The PDK used here is IHP SG13G2 with a modified .lib file: the timing, capacitance and power values were changed, while the .lef, .gds and wire RC files are unchanged. All results below are for the modified .lib, and differ from what the original PDK gives.

--- src/rtl/be_stage_queue.sv ---
// In-order stage queue: up to WR_LANES compacted pushes per cycle, one show-ahead pop per cycle.
// Optional zero-latency empty-queue bypass when QU_STAGE_QUEUE_BYPASS_EN is defined.
module be_stage_queue #(
    parameter int DATA_W    = 32,
    parameter int DEPTH     = 4,
    parameter int WR_LANES  = 2,
    parameter int AFULL_LVL = 3
) (
    input  logic                         clk,
    input  logic                         rst_n,
    input  logic                         flush,
    input  logic [WR_LANES-1:0]          in_valid,
    input  logic [WR_LANES*DATA_W-1:0]   in_data,
    output logic                         in_ready,
    output logic                         out_valid,
    output logic [DATA_W-1:0]            out_data,
    input  logic                         out_ready,
    output logic [$clog2(DEPTH+1)-1:0]   count,
    output logic                         almost_full,
    output logic                         ovf_err
);
    localparam int PTR_W = (DEPTH > 1) ? $clog2(DEPTH) : 1;
    localparam int CNT_W = $clog2(DEPTH+1);

    logic [DATA_W-1:0]   mem [DEPTH];
    logic [DATA_W-1:0]   lane_data [WR_LANES];
    logic [PTR_W-1:0]    slot [WR_LANES];
    logic [PTR_W-1:0]    rd_ptr;
    logic [PTR_W-1:0]    wr_ptr;
    logic [WR_LANES-1:0] store_lane;
    logic                any_valid;
    logic                push_ok;
    logic                pop;
    logic                ovf_evt;
    int                  npush;

    // Modulo-DEPTH add; inc never exceeds DEPTH so one conditional subtract suffices.
    function automatic logic [PTR_W-1:0] ptr_add(input logic [PTR_W-1:0] ptr, input int inc);
        int sum;
        sum = int'(ptr) + inc;
        if (sum >= DEPTH)
            sum = sum - DEPTH;
        return PTR_W'(sum);
    endfunction

    for (genvar gi = 0; gi < WR_LANES; gi++) begin : g_lane
        assign lane_data[gi] = in_data[gi*DATA_W +: DATA_W];
    end

    assign any_valid   = |in_valid;
    assign in_ready    = (int'(count) <= (DEPTH - WR_LANES));
    assign almost_full = (int'(count) >= AFULL_LVL);
    assign push_ok     = in_ready && any_valid && !flush;
    assign pop         = (count != '0) && out_ready && !flush;
    assign ovf_evt     = any_valid && !in_ready && !flush;

`ifdef QU_STAGE_QUEUE_BYPASS_EN
    logic [WR_LANES-1:0] byp_mask;
    logic                byp_active;
    logic                byp_take;

    // One-hot of the lowest valid lane.
    assign byp_mask   = in_valid & (~in_valid + WR_LANES'(1));
    assign byp_active = (count == '0) && !flush && any_valid;
    assign byp_take   = byp_active && out_ready;
    assign store_lane = byp_take ? (in_valid & ~byp_mask) : in_valid;

    always_comb begin
        out_valid = (count != '0) || byp_active;
        out_data  = '0;
        if (count != '0) begin
            out_data = mem[rd_ptr];
        end else if (byp_active) begin
            for (int i = 0; i < WR_LANES; i++) begin
                if (byp_mask[i])
                    out_data = lane_data[i];
            end
        end
    end
`else
    assign store_lane = in_valid;
    assign out_valid  = (count != '0);
    assign out_data   = (count != '0) ? mem[rd_ptr] : '0;
`endif

    // Compaction: each stored lane takes the next slot after the lanes below it.
    always_comb begin
        int k;
        k = 0;
        for (int i = 0; i < WR_LANES; i++) begin
            slot[i] = ptr_add(wr_ptr, k);
            if (store_lane[i])
                k = k + 1;
        end
        npush = push_ok ? k : 0;
    end

    always_ff @(posedge clk) begin
        for (int i = 0; i < WR_LANES; i++) begin
            if (push_ok && store_lane[i])
                mem[slot[i]] <= lane_data[i];
        end
    end

    always_ff @(posedge clk or negedge rst_n) begin
        if (!rst_n) begin
            rd_ptr  <= '0;
            wr_ptr  <= '0;
            count   <= '0;
            ovf_err <= 1'b0;
        end else if (flush) begin
            rd_ptr <= '0;
            wr_ptr <= '0;
            count  <= '0;
        end else begin
            if (pop)
                rd_ptr <= ptr_add(rd_ptr, 1);
            wr_ptr <= ptr_add(wr_ptr, npush);
            count  <= CNT_W'(int'(count) + npush - (pop ? 1 : 0));
            if (ovf_evt)
                ovf_err <= 1'b1;
        end
    end
endmodule

--- config.mk ---
export PLATFORM = ihp-sg13g2
export DESIGN_NAME = be_stage_queue
export DESIGN_NICKNAME = d
export VERILOG_FILES = /design/src/rtl/be_stage_queue.sv
export SDC_FILE = /design/constraint.sdc
export NUM_CORES = 1
export LEC_CHECK = 0
export ABC_AREA = 1
export BUFFER_PORTS_ARGS = -buffer_cell sg13g2_buf_2
export CAP_MARGIN = 5
export CORE_ASPECT_RATIO = 1.2
export CORE_MARGIN = 22
export CORE_UTILIZATION = 55
export DETAILED_ROUTE_END_ITERATION = 8
export HOLD_SLACK_MARGIN = 0.03
export LIB_FILES = /design/modified/sg13g2_stdcell_typ_1p20V_25C.lib
export PLACE_DENSITY = 0.78
export RECOVER_POWER = 25
export SLEW_MARGIN = 15
export SYNTH_ARGS = -nofsm -noshare
export SYNTH_HDL_FRONTEND = slang
export SYNTH_SLANG_ARGS = --single-unit
--- constraint.sdc ---
create_clock -name clk -period 1.7 [get_ports clk]
set_input_delay 0.085 -clock clk [delete_from_list [all_inputs] [get_ports clk]]
set_output_delay 0.085 -clock clk [all_outputs]
set_load 0.01 [all_outputs]
--- ihp-sg13g2_excerpts/config.mk ---
# Some lines of ihp-sg13g2/config.mk
# The design's config.mk overrides what is set with ?=.
export DONT_USE_CELLS += \
sg13g2_lgcp_1 \
sg13g2_sighold \
sg13g2_slgcp_1 \
sg13g2_dfrbp_2
export IO_PLACER_V ?= Metal2
export IO_PLACER_H ?= Metal3
export CORE_MARGIN ?= 17.5
export PLACE_DENSITY ?= 0.65
export MIN_ROUTING_LAYER    ?= Metal2
export MAX_ROUTING_LAYER    ?= Metal5
--- ihp-sg13g2_excerpts/tech.lef ---
# Some lines of ihp-sg13g2/lef/sg13g2_tech.lef
LAYER Metal1
  TYPE ROUTING ;
  DIRECTION HORIZONTAL ;
  PITCH 0.42 ;
  WIDTH 0.16 ;
END Metal1
LAYER Metal2
  TYPE ROUTING ;
  DIRECTION VERTICAL ;
  PITCH 0.48 ;
  WIDTH 0.20 ;
END Metal2
LAYER Metal3
  TYPE ROUTING ;
  DIRECTION HORIZONTAL ;
  PITCH 0.42 ;
  WIDTH 0.20 ;
END Metal3
LAYER Metal4
  TYPE ROUTING ;
  DIRECTION VERTICAL ;
  PITCH 0.48 ;
  WIDTH 0.20 ;
END Metal4
LAYER Metal5
  TYPE ROUTING ;
  DIRECTION HORIZONTAL ;
  PITCH 0.42 ;
  WIDTH 0.20 ;
END Metal5
# Some lines of ihp-sg13g2/lef/sg13g2_stdcell.lef
SITE CoreSite
  CLASS CORE ;
  SIZE 0.48 BY 3.78 ;
END CoreSite
--- ihp-sg13g2_excerpts/setRC.tcl ---
# Some lines of ihp-sg13g2/setRC.tcl
# kohm/um and pF/um, for estimates until the routed wires are extracted.
set_layer_rc -layer Metal2 -resistance 2.53519E-03 -capacitance 1.69121E-04
set_layer_rc -layer Metal3 -resistance 1.54329E-03 -capacitance 1.82832E-04
set_layer_rc -layer Metal4 -resistance 6.31424E-04 -capacitance 1.66454E-04
set_layer_rc -layer Metal5 -resistance 6.84051E-04 -capacitance 8.57431E-05
set_wire_rc -signal -resistance 2.07259E-03 -capacitance 1.73072E-04
set_wire_rc -clock -resistance 2.48603E-03 -capacitance 1.44812E-04
--- ihp-sg13g2_excerpts/modified/cells.lib ---
/* modified .lib (not the original values) */
/* An excerpt, not the whole library; the values are the modified ones that the flow read. It holds,
   for a selection of cell families, the type with the most total area after synthesis. It also
   covers part of the worst setup path after layout. Delay tables are given for some arcs of that
   path, cut to the rows and columns near its slews and loads. Where several tables fit an arc's
   edges, the slowest sets its delay; tables that set no delay on this path are left out. The other
   tables are samples, cut to their first index points. Other cells, attributes and tables are
   omitted. */
/* /design/modified/sg13g2_stdcell_typ_1p20V_25C.lib (modified) */
library (sg13g2_stdcell_typ_1p20V_25C) {
  delay_model : table_lookup;
  capacitive_load_unit (1,pf);
  leakage_power_unit : "1pW";
  time_unit : "1ns";
  voltage_unit : "1V";
  input_threshold_pct_fall : 50;
  input_threshold_pct_rise : 50;
  nom_voltage : 1.2;
  output_threshold_pct_fall : 50;
  output_threshold_pct_rise : 50;
  slew_lower_threshold_pct_fall : 20;
  slew_lower_threshold_pct_rise : 20;
  slew_upper_threshold_pct_fall : 80;
  slew_upper_threshold_pct_rise : 80;
  power_lut_template (POWER_7x7ds1) {
    variable_1 : input_transition_time;
    variable_2 : total_output_net_capacitance;
  }
  lu_table_template (TIMING_DELAY_7x7ds1) {
    variable_1 : input_net_transition;
    variable_2 : total_output_net_capacitance;
  }
  power_lut_template (passive_POWER_7x1ds1) {
    variable_1 : input_transition_time;
  }
  cell (sg13g2_a22oi_1) {
    area : 10.8486;
    cell_leakage_power : 52.7687;
    pin (Y) {
      direction : "output";
      function : "!((A1*A2)+(B1*B2))";
      timing () {
        related_pin : "A2";
        timing_sense : negative_unate;
        timing_type : combinational;
        when : "(A1 * B1)";
        cell_fall (TIMING_DELAY_7x7ds1) {
          index_1 ("0.0966, 0.174, 0.3294");
          index_2 ("0.001, 0.0234");
          values ( \
            "0.0534283, 0.122865", \
            "0.0673943, 0.145074", \
            "0.0873508, 0.181801" \
          );
        }
      }
      internal_power () {
        related_pin : "B2";
        rise_power (POWER_7x7ds1) {
          index_1 ("0.0186, 0.0966, 0.174");
          index_2 ("0.001, 0.0234, 0.039");
          values ( \
            "0.00363389, 0.00397703, 0.00396047", \
            "0.00326202, 0.0036595, 0.00374434", \
            "0.00333562, 0.00363224, 0.00362026" \
          );
        }
      }
    }
    pin (A1) {
      direction : "input";
      capacitance : 0.00273118;
    }
    pin (A2) {
      direction : "input";
      capacitance : 0.00272421;
    }
    pin (B1) {
      direction : "input";
      capacitance : 0.00267333;
    }
    pin (B2) {
      direction : "input";
      capacitance : 0.00265354;
    }
  }
  cell (sg13g2_buf_8) {
    area : 23.5872;
    cell_leakage_power : 360.199;
    pin (X) {
      direction : "output";
      function : "A";
    }
    pin (A) {
      direction : "input";
      capacitance : 0.00788052;
    }
  }
  cell (sg13g2_dfrbpq_1) {
    area : 48.9888;
    cell_leakage_power : 280.784;
    pin (Q) {
      direction : "output";
      function : "IQ";
      timing () {
        related_pin : "CLK";
        timing_sense : non_unate;
        timing_type : rising_edge;
        cell_fall (TIMING_DELAY_7x7ds1) {
          index_1 ("0.0186, 0.0966");
          index_2 ("0.001, 0.0234");
          values ( \
            "0.107999, 0.146383", \
            "0.134326, 0.172797" \
          );
        }
      }
    }
    pin (CLK) {
      direction : "input";
      capacitance : 0.00235423;
      internal_power () {
        rise_power (passive_POWER_7x1ds1) {
          index_1 ("0.0186, 0.0966, 0.174");
          values ( \
            "0.0157969, 0.0152445, 0.0152823" \
          );
        }
      }
    }
    pin (D) {
      direction : "input";
      capacitance : 0.00120668;
    }
    pin (RESET_B) {
      direction : "input";
      capacitance : 0.00432366;
    }
    ff (IQ,IQN) {
      clear : "RESET_B'";
      clocked_on : "CLK";
      next_state : "D";
    }
  }
  cell (sg13g2_dlygate4sd3_1) {
    area : 16.3296;
    pin (X) {
      direction : "output";
      function : "A";
      timing () {
        related_pin : "A";
        timing_sense : positive_unate;
        timing_type : combinational;
        cell_fall (TIMING_DELAY_7x7ds1) {
          index_1 ("0.0186, 0.0966");
          index_2 ("0.001, 0.0234, 0.039");
          values ( \
            "0.229715, 0.279713, 0.304977", \
            "0.257328, 0.307311, 0.332243" \
          );
        }
      }
    }
    pin (A) {
      direction : "input";
      capacitance : 0.00138161;
    }
  }
  cell (sg13g2_inv_1) {
    area : 5.4432;
    cell_leakage_power : 26.4613;
    pin (Y) {
      direction : "output";
      function : "!(A)";
      timing () {
        related_pin : "A";
        timing_sense : negative_unate;
        timing_type : combinational;
        cell_rise (TIMING_DELAY_7x7ds1) {
          index_1 ("0.0186, 0.0966");
          index_2 ("0.001, 0.0234");
          values ( \
            "0.0113106, 0.0466933", \
            "0.0219084, 0.0700585" \
          );
        }
      }
    }
    pin (A) {
      direction : "input";
      capacitance : 0.00255203;
    }
  }
  cell (sg13g2_mux2_1) {
    area : 18.144;
    cell_leakage_power : 137.95;
    pin (X) {
      direction : "output";
      function : "(!S*A0)+(S*A1)";
      timing () {
        related_pin : "A0";
        timing_sense : positive_unate;
        timing_type : combinational;
        cell_rise (TIMING_DELAY_7x7ds1) {
          index_1 ("0.0186, 0.0966, 0.174");
          index_2 ("0.001, 0.0234, 0.039");
          values ( \
            "0.0381036, 0.0721638, 0.0935728", \
            "0.0552318, 0.0894524, 0.110908", \
            "0.0668874, 0.101539, 0.123063" \
          );
        }
      }
    }
    pin (A0) {
      direction : "input";
      capacitance : 0.00228005;
    }
    pin (A1) {
      direction : "input";
      capacitance : 0.00236538;
    }
    pin (S) {
      direction : "input";
      capacitance : 0.00414125;
    }
  }
  cell (sg13g2_nand2_1) {
    area : 7.2576;
    cell_leakage_power : 47.9349;
    pin (Y) {
      direction : "output";
      function : "!(A*B)";
      timing () {
        related_pin : "A";
        timing_sense : negative_unate;
        timing_type : combinational;
        cell_rise (TIMING_DELAY_7x7ds1) {
          index_1 ("0.0186, 0.0966");
          index_2 ("0.001, 0.0234, 0.039");
          values ( \
            "0.0159026, 0.0608022, 0.0910672", \
            "0.0305939, 0.0906591, 0.122004" \
          );
        }
      }
      internal_power () {
        related_pin : "B";
        rise_power (POWER_7x7ds1) {
          index_1 ("0.0186, 0.0966");
          index_2 ("0.001, 0.0234");
          values ( \
            "0.00187979, 0.00202197", \
            "0.00173278, 0.00189078" \
          );
        }
      }
    }
    pin (A) {
      direction : "input";
      capacitance : 0.00230874;
    }
    pin (B) {
      direction : "input";
      capacitance : 0.0023825;
    }
  }
  cell (sg13g2_nor2_1) {
    area : 7.2576;
    cell_leakage_power : 45.6079;
    pin (Y) {
      direction : "output";
      function : "!(A+B)";
    }
    pin (A) {
      direction : "input";
      capacitance : 0.00310149;
    }
    pin (B) {
      direction : "input";
      capacitance : 0.00297744;
    }
  }
  cell (sg13g2_nor2b_1) {
    area : 9.072;
    pin (Y) {
      direction : "output";
      function : "!(A+!B_N)";
      timing () {
        related_pin : "B_N";
        timing_sense : positive_unate;
        timing_type : combinational;
        cell_rise (TIMING_DELAY_7x7ds1) {
          index_1 ("0.0186, 0.0966");
          index_2 ("0.001, 0.0234");
          values ( \
            "0.0359453, 0.101599", \
            "0.0527145, 0.118493" \
          );
        }
      }
    }
    pin (A) {
      direction : "input";
      capacitance : 0.00298195;
    }
    pin (B_N) {
      direction : "input";
      capacitance : 0.00231125;
    }
  }
  cell (sg13g2_o21ai_1) {
    area : 9.072;
    cell_leakage_power : 55.7216;
    pin (Y) {
      direction : "output";
      function : "!((A1+A2)*B1)";
      timing () {
        related_pin : "A1";
        timing_sense : negative_unate;
        timing_type : combinational;
        cell_rise (TIMING_DELAY_7x7ds1) {
          index_1 ("0.0186, 0.0966, 0.174");
          index_2 ("0.001, 0.0234");
          values ( \
            "0.0528048, 0.176665", \
            "0.0753252, 0.202265", \
            "0.0899684, 0.224174" \
          );
        }
      }
    }
    pin (A1) {
      direction : "input";
      capacitance : 0.00269724;
    }
    pin (A2) {
      direction : "input";
      capacitance : 0.00267248;
    }
    pin (B1) {
      direction : "input";
      capacitance : 0.0025677;
    }
  }
  cell (sg13g2_tiehi) {
    area : 7.2576;
    cell_leakage_power : 32.517;
    pin (L_HI) {
      direction : "output";
      function : "1";
    }
  }
  cell (sg13g2_xnor2_1) {
    area : 14.5152;
    cell_leakage_power : 111.017;
    pin (Y) {
      direction : "output";
      function : "!(A^B)";
      timing () {
        related_pin : "A";
        timing_sense : non_unate;
        timing_type : combinational;
        cell_rise (TIMING_DELAY_7x7ds1) {
          index_1 ("0.0186, 0.0966, 0.174");
          index_2 ("0.001, 0.0234");
          values ( \
            "0.0402531, 0.137947", \
            "0.060634, 0.161751", \
            "0.0732949, 0.182312" \
          );
        }
      }
    }
    pin (A) {
      direction : "input";
      capacitance : 0.00399147;
    }
    pin (B) {
      direction : "input";
      capacitance : 0.0036127;
    }
  }
}
The following results are with the modified .lib, not the original.
Word level (Yosys, flattened, before mapping)
Memory sizes are Yosys's and may differ from the RTL's.
Index checks and enable logic that the tools add are counted.

cells by class
  bitwise operators = 1
  reduce and logical (&&, ||, !) cells = 14
  multiplexer cells = 17
  $lt $le $gt $ge = 6
  add/sub/neg operators = 10

operators with widths
  operator                                                                number
  32-bit two-way mux                                                      3
  3-bit by 32-bit adder with 32-bit output                                1
  32-bit by 2-bit adder with 32-bit output, second input constant         1
  32-bit by 4-bit >= comparator with 1-bit output, second input constant  1
  2-bit two-way mux                                                       7
  1-bit logical AND                                                       8
  2-bit by 1-bit subtractor with 2-bit output, second input constant      4
  3-bit >= comparator, second input constant                              2
  1-bit two-way mux                                                       6
  2-bit by 1-bit adder with 3-bit output                                  1
  2-bit by 1-bit adder with 3-bit output, second input constant           1
  3-bit adder                                                             1
  2-bit by 3-bit >= comparator with 1-bit output, second input constant   1
  3-bit by 2-bit >= comparator with 1-bit output, second input constant   1
  3-bit by 2-bit <= comparator with 1-bit output, second input constant   1
  3-bit two-way mux                                                       1
  3-bit nonzero test                                                      1
  3-bit by 2-bit subtractor with 3-bit output                             1
  1-bit logical NOT                                                       2
  2-bit AND reduction                                                     1
  2-bit nonzero test                                                      1
  2-bit OR reduction                                                      1
  1-bit inverter                                                          1

word-level totals
  memory bits (writable) = 128
  memories kept = 1
  input port bits = 70
  register bits after elaboration = 8
  logic and storage cells = 53
  output and inout bits = 39

memory list
  memory  words  bits a word  read ports  clocked after memory_dff  wr ports  RTL line  text
  mem     4      32           1           0                         2         25        logic [DATA_W-1:0] mem [DEPTH];

Logic depth before layout (Yosys ltp)
  word-level depth = 8
  depth in mapped cells = 13
  depth with buffers taken out = 12

Worst setup path before layout
OpenSTA, ideal clock, no wires.

  path kind = flip-flop to flip-flop
  from = register count[2]
  to = memory mem[3][10]
  setup time = 78 ps
  arrival time = 546 ps
  path buffers = 2
  stages on the path, launching flop included = 11
  clock period less this slack = 624 ps
  setup slack = 1076 ps
  cells stage by stage = dfrbpq_1 inv_1 nor2b_2 nand2_2 a21oi_2 nand2_1 buf_4 buf_4 nor3_2 nor2_1 inv_1

RTL lines
  element                 RTL line  text
  start, declared         18        output logic [$clog2(DEPTH+1)-1:0] count,
  start signal, assigned  119       count <= CNT_W'(int'(count) + npush - (pop ? 1 : 0));
  end, declared           25

Cells and area after synthesis, for the excerpt's cell types
instances and area
  cell type                      number  area (um^2)
  dfrbpq_1                       136     6662.5
  nand2_1                        199     1444.3
  a22oi_1                        128     1388.6
  nor2_1                         178     1291.9
  inv_1                          110     598.8
  mux2_1                         32      580.6
  buf_8                          16      377.4
  nor2b_1                        4       36.3
  xnor2_1                        2       29.0
  o21ai_1                        1       9.1
  tiehi                          1       7.3
  types not in the excerpt (14)  184     2030.3
  all cells                      991     14455.9

Worst setup path after layout, arc by arc
Loads are pin plus wire capacitance. Wire resistance can move a delay away from a plain table lookup.

launch
  path kind = flip-flop to flip-flop
  launch clock arrival = 0.2153 ns

arc by arc
  cell type      timing arc  edge in and out  wire delay to the input (ns)  input slew (ns)  fanout  load capacitance (pF)  arc delay (ns)  arrival at the output (ns)
  dfrbpq_1       CLK -> Q    rise -> fall     0.0000                        0.0155           5       0.0210                 0.1410          0.3563
  inv_1          A -> Y      fall -> rise     0.0002                        0.0504           3       0.0116                 0.0349          0.3914
  nor2b_1        B_N -> Y    rise -> rise     0.0001                        0.0324           3       0.0125                 0.0726          0.4640
  nand2_1        A -> Y      rise -> fall     0.0001                        0.0586           4       0.0150                 0.0744          0.5384
  nor3_1         C -> Y      fall -> rise     0.0001                        0.0693           8       0.0530                 0.2661          0.8047
  buf_1          A -> X      rise -> rise     0.0001                        0.3379           8       0.0500                 0.1773          0.9821
  buf_1          A -> X      rise -> rise     0.0011                        0.1339           8       0.0503                 0.1488          1.1320
  a22oi_1        A2 -> Y     rise -> fall     0.0025                        0.1343           1       0.0038                 0.0693          1.2038
  dlygate4sd3_1  A -> X      fall -> fall     0.0000                        0.0464           1       0.0051                 0.2486          1.4524
  nand2_1        A -> Y      fall -> rise     0.0000                        0.0272           1       0.0024                 0.0204          1.4729

end of the path
  arrival time = 1.4729 ns
  data required time = 1.8336 ns
  setup slack = 0.3608 ns

The following results are with the modified .lib, not the original.
==> metrics.yaml <==
violations: "max-fanout violations"
grt_max_degree: 17
power_frac_clock: 0.317
clk_pin_slew_worst_paths_ns: 0.02
grt_pass1_wl_mm: 53.5
wirelength_mm: 34.7
drv_slew: 0
worstSetupStartpointType: "flop"
htree_levels: 5
grt_pass1_vias: 7888
critPathSlowestCell: "nor3_1"
fin_skew_ns: 0.00473
finalCriticalPeriod_ns: 1.34
cts_tree: "built"
fanout_violations: 1
critical_path_class: "flop to flop"
port_buffers: 108
clockBufferDepth: 3
ir_worst_vdd_uv: 13300
ys_warn_count: 1
cts_resized: 0
tightest_slew_ns: 0.338
syn_area_um2: 14500
synth_top_area_share: 0.461
yosysTopAreaCell: "dfrbpq_1"
drive_above_1_share: 0.160
grt.overflow.total: 0
finish.net_count: 1464
via_per_inst: 5.68
ys.flop_type: "dfrbpq_1"
switching_share: 0.161
cts_root_buffer: "buf_8"
setup_viol: 0
dieWidth_um: 192
dpl_worst_slack_ns: 0.738
fin_crit_sh: 0.788
core-area_um2: 25700
die-area_um2: 42600
netlist-cell-type-count: 25
seq_power_share: 0.511
drc: 0
globalplace.congestion: 0.541
clkSinkCount: 136
post_cts.repair.setup_buffers: 0
setup-tns-final_ns: 0
avgSynthCellArea_um2: 14.6
synth-seq-cells: 136
worstPathRequired_ns: 1.83
comb_power_share: 0.172
wl_metal2_mm: 18.7
crit_path_end_kind: "flop"
dp_hpwl_mm: 24.5
drt_iter0_drc: 495
cpPeakStageDelay_ns: 0.27
finalHoldViolCount: 0
synth_common_cells: "nand2_1, nor2_1, dfrbpq_1"
area_growth_pct: 32.9
routed-wl-metal4_mm: 1.98
cpLargestDelayFamily: "buffers and inverters"
taps: 0
metal3_length_mm: 13.9
reg2reg_slack_ns: 0.36
p_int_mw: 15.0
ys_seq_area_frac: 0.461
synthTopCellsByArea: "dfrbpq_1, nand2_1, a22oi_1, nor2_1, inv_1"
fin_total_pwr_mw: 17.8
power_leakage_nw: 295
vias: 7945
io_pins: 109
path_buf_inv: 4
synth.most_common_cell: "nand2_1"
first_pass_iters: 5
die_y_um: 222
routedWlPerCell_um: 24.8
postLayoutCoreUtil: 0.748
ant_nets: 0
initial_core_util: 0.563
antenna_found_initial: 0
status: "finished with violations"
p_per_area_nw_per_um2: 928
arrival_ns: 1.47
clock.fmax_mhz: 747
cts_buffers: 49
whs_ns: 0.0725
num_rows: 46
syn_inst: 991
clk_latency_ns: 0.22
hp-class: "input pin to flop"
power.switching_mw: 2.88
cap_violations: 0
insertedDiodeCount: 0
crit_fanout: 8
layout_setup_ws_ns: 0.361
rsz0062_at_grt: "no"
worstPathCellList: "inv_1 > nor2b_1 > nand2_1 > nor3_1 > buf_1 > buf_1 > a22oi_1 > dlygate4sd3_1 > nand2_1"
grt_usage: 0.110
relSlewSlack: 0.865
==> worst register-to-register path: stages, from the launching register on <==
cell and delay, ns:
dfrbpq_1 0.14, inv_1 0.04, nor2b_1 0.07, nand2_1 0.07
nor3_1 0.27, buf_1 0.18, buf_1 0.15, a22oi_1 0.07
dlygate4sd3_1 0.25, nand2_1 0.02
==> power groups by stage <==
| stage | Clock (mW) | Sequential, mW | Combinational [mW] |
|---|---|---|---|
| 4_1_cts | 5.64 | 9.11 | 3.06 |
| 3_3_place_gp | 0 | 9.09 | 2.75 |
| 5_1_grt | 5.81 | 9.20 | 3.39 |
| 3_5_place_dp | 0 | 9.13 | 2.81 |
| 6_report | 5.65 | 9.12 | 3.07 |
| 2_1_floorplan | 0 | 9.00 | 2.04 |
==> routing by layer <==
| layer | vias up | share of wire | global-route usage |
|---|---|---|---|
| Metal1 | 4016 | - | - |
| Metal3 | 303 | 0.40 | 0.156 |
| Metal4 | 6 | 0.057 | 0.00562 |
| Metal2 | 3620 | 0.54 | 0.297 |
| Metal5 | - | 0.0015 | 0 |
==> area by class of cell <==
class / count / area, µm²
fill: 1179 / 6490
inverter: 116 / 644
multi-input combinational: 673 / 6220
sequential: 136 / 6660
clock buffer: 57 / 1580
timing repair buffer: 290 / 3180
tie: 128 / 929
==> what timing repair did <==
action,CTS,global route
hold buffers,99,0
endpoints found under the hold margin,133,0
setup endpoints to repair,0,0
==> placed cells by master, fill, tap and decap left out, types with 2 or more instances in the layout <==
cell type / Yosys / routed
xnor2_1: 2 / 2
a22oi_1: 128 / 128
dfrbpq_1: 136 / 136
inv_1: 110 / 111
nor3_2: 31 / 30
nand2_1: 199 / 201
nor2_2: 8 / 2
inv_2: 4 / 4
buf_8: 16 / 33
tiehi: 1 / 128
nor3_1: 17 / 18
nor2_1: 178 / 184
nand3_1: 2 / 2
a21oi_1: 35 / 36
buf_16: 0 / 16
mux2_1: 32 / 32
buf_1: 19 / 92
nor2b_1: 4 / 5
buf_2: 14 / 107
nand2_2: 33 / 31
dlygate4sd3_1: 0 / 99
==> kinds of logic (layout without fill, tap and decap cells) <==
family	count (synthesis)	count (layout)	share of synthesized area
simple gates	473	473	0.270
buf+inv	181	463	0.105
compound gates	166	166	0.121
flops	136	136	0.461
mux	32	32	0.0402
xor+xnor	2	2	0.00201
other cells	1	128	0.000502
==> per-stage QoR <==
stage               instances  cell area (µm²)
finish                   1400            19200
global route             1400            19200
CTS                      1400            19300
detailed placement       1244            16100
global placement         1244            16100
floorplan                1118            15400
==> worst paths after layout <==
kind	cells after the start	endpoint	start
setup reg to reg	9	mem[1][15]	count[2]
hold reg to reg	1	ovf_err	ovf_err
setup / recovery	9	mem[1][15]	count[2]
max in group asynchronous	2	wr_ptr[0]	rst_n
hold / removal	4	ovf_err	in_valid[1]
min in group asynchronous	2	count[2]	rst_n
==> registers in the layout, summed over array words and instances (netlist names) <==
signal and flops:
count 3, mem 128, ovf_err 1, rd_ptr 2
wr_ptr 2
Power figures use the tool's default switching activity.
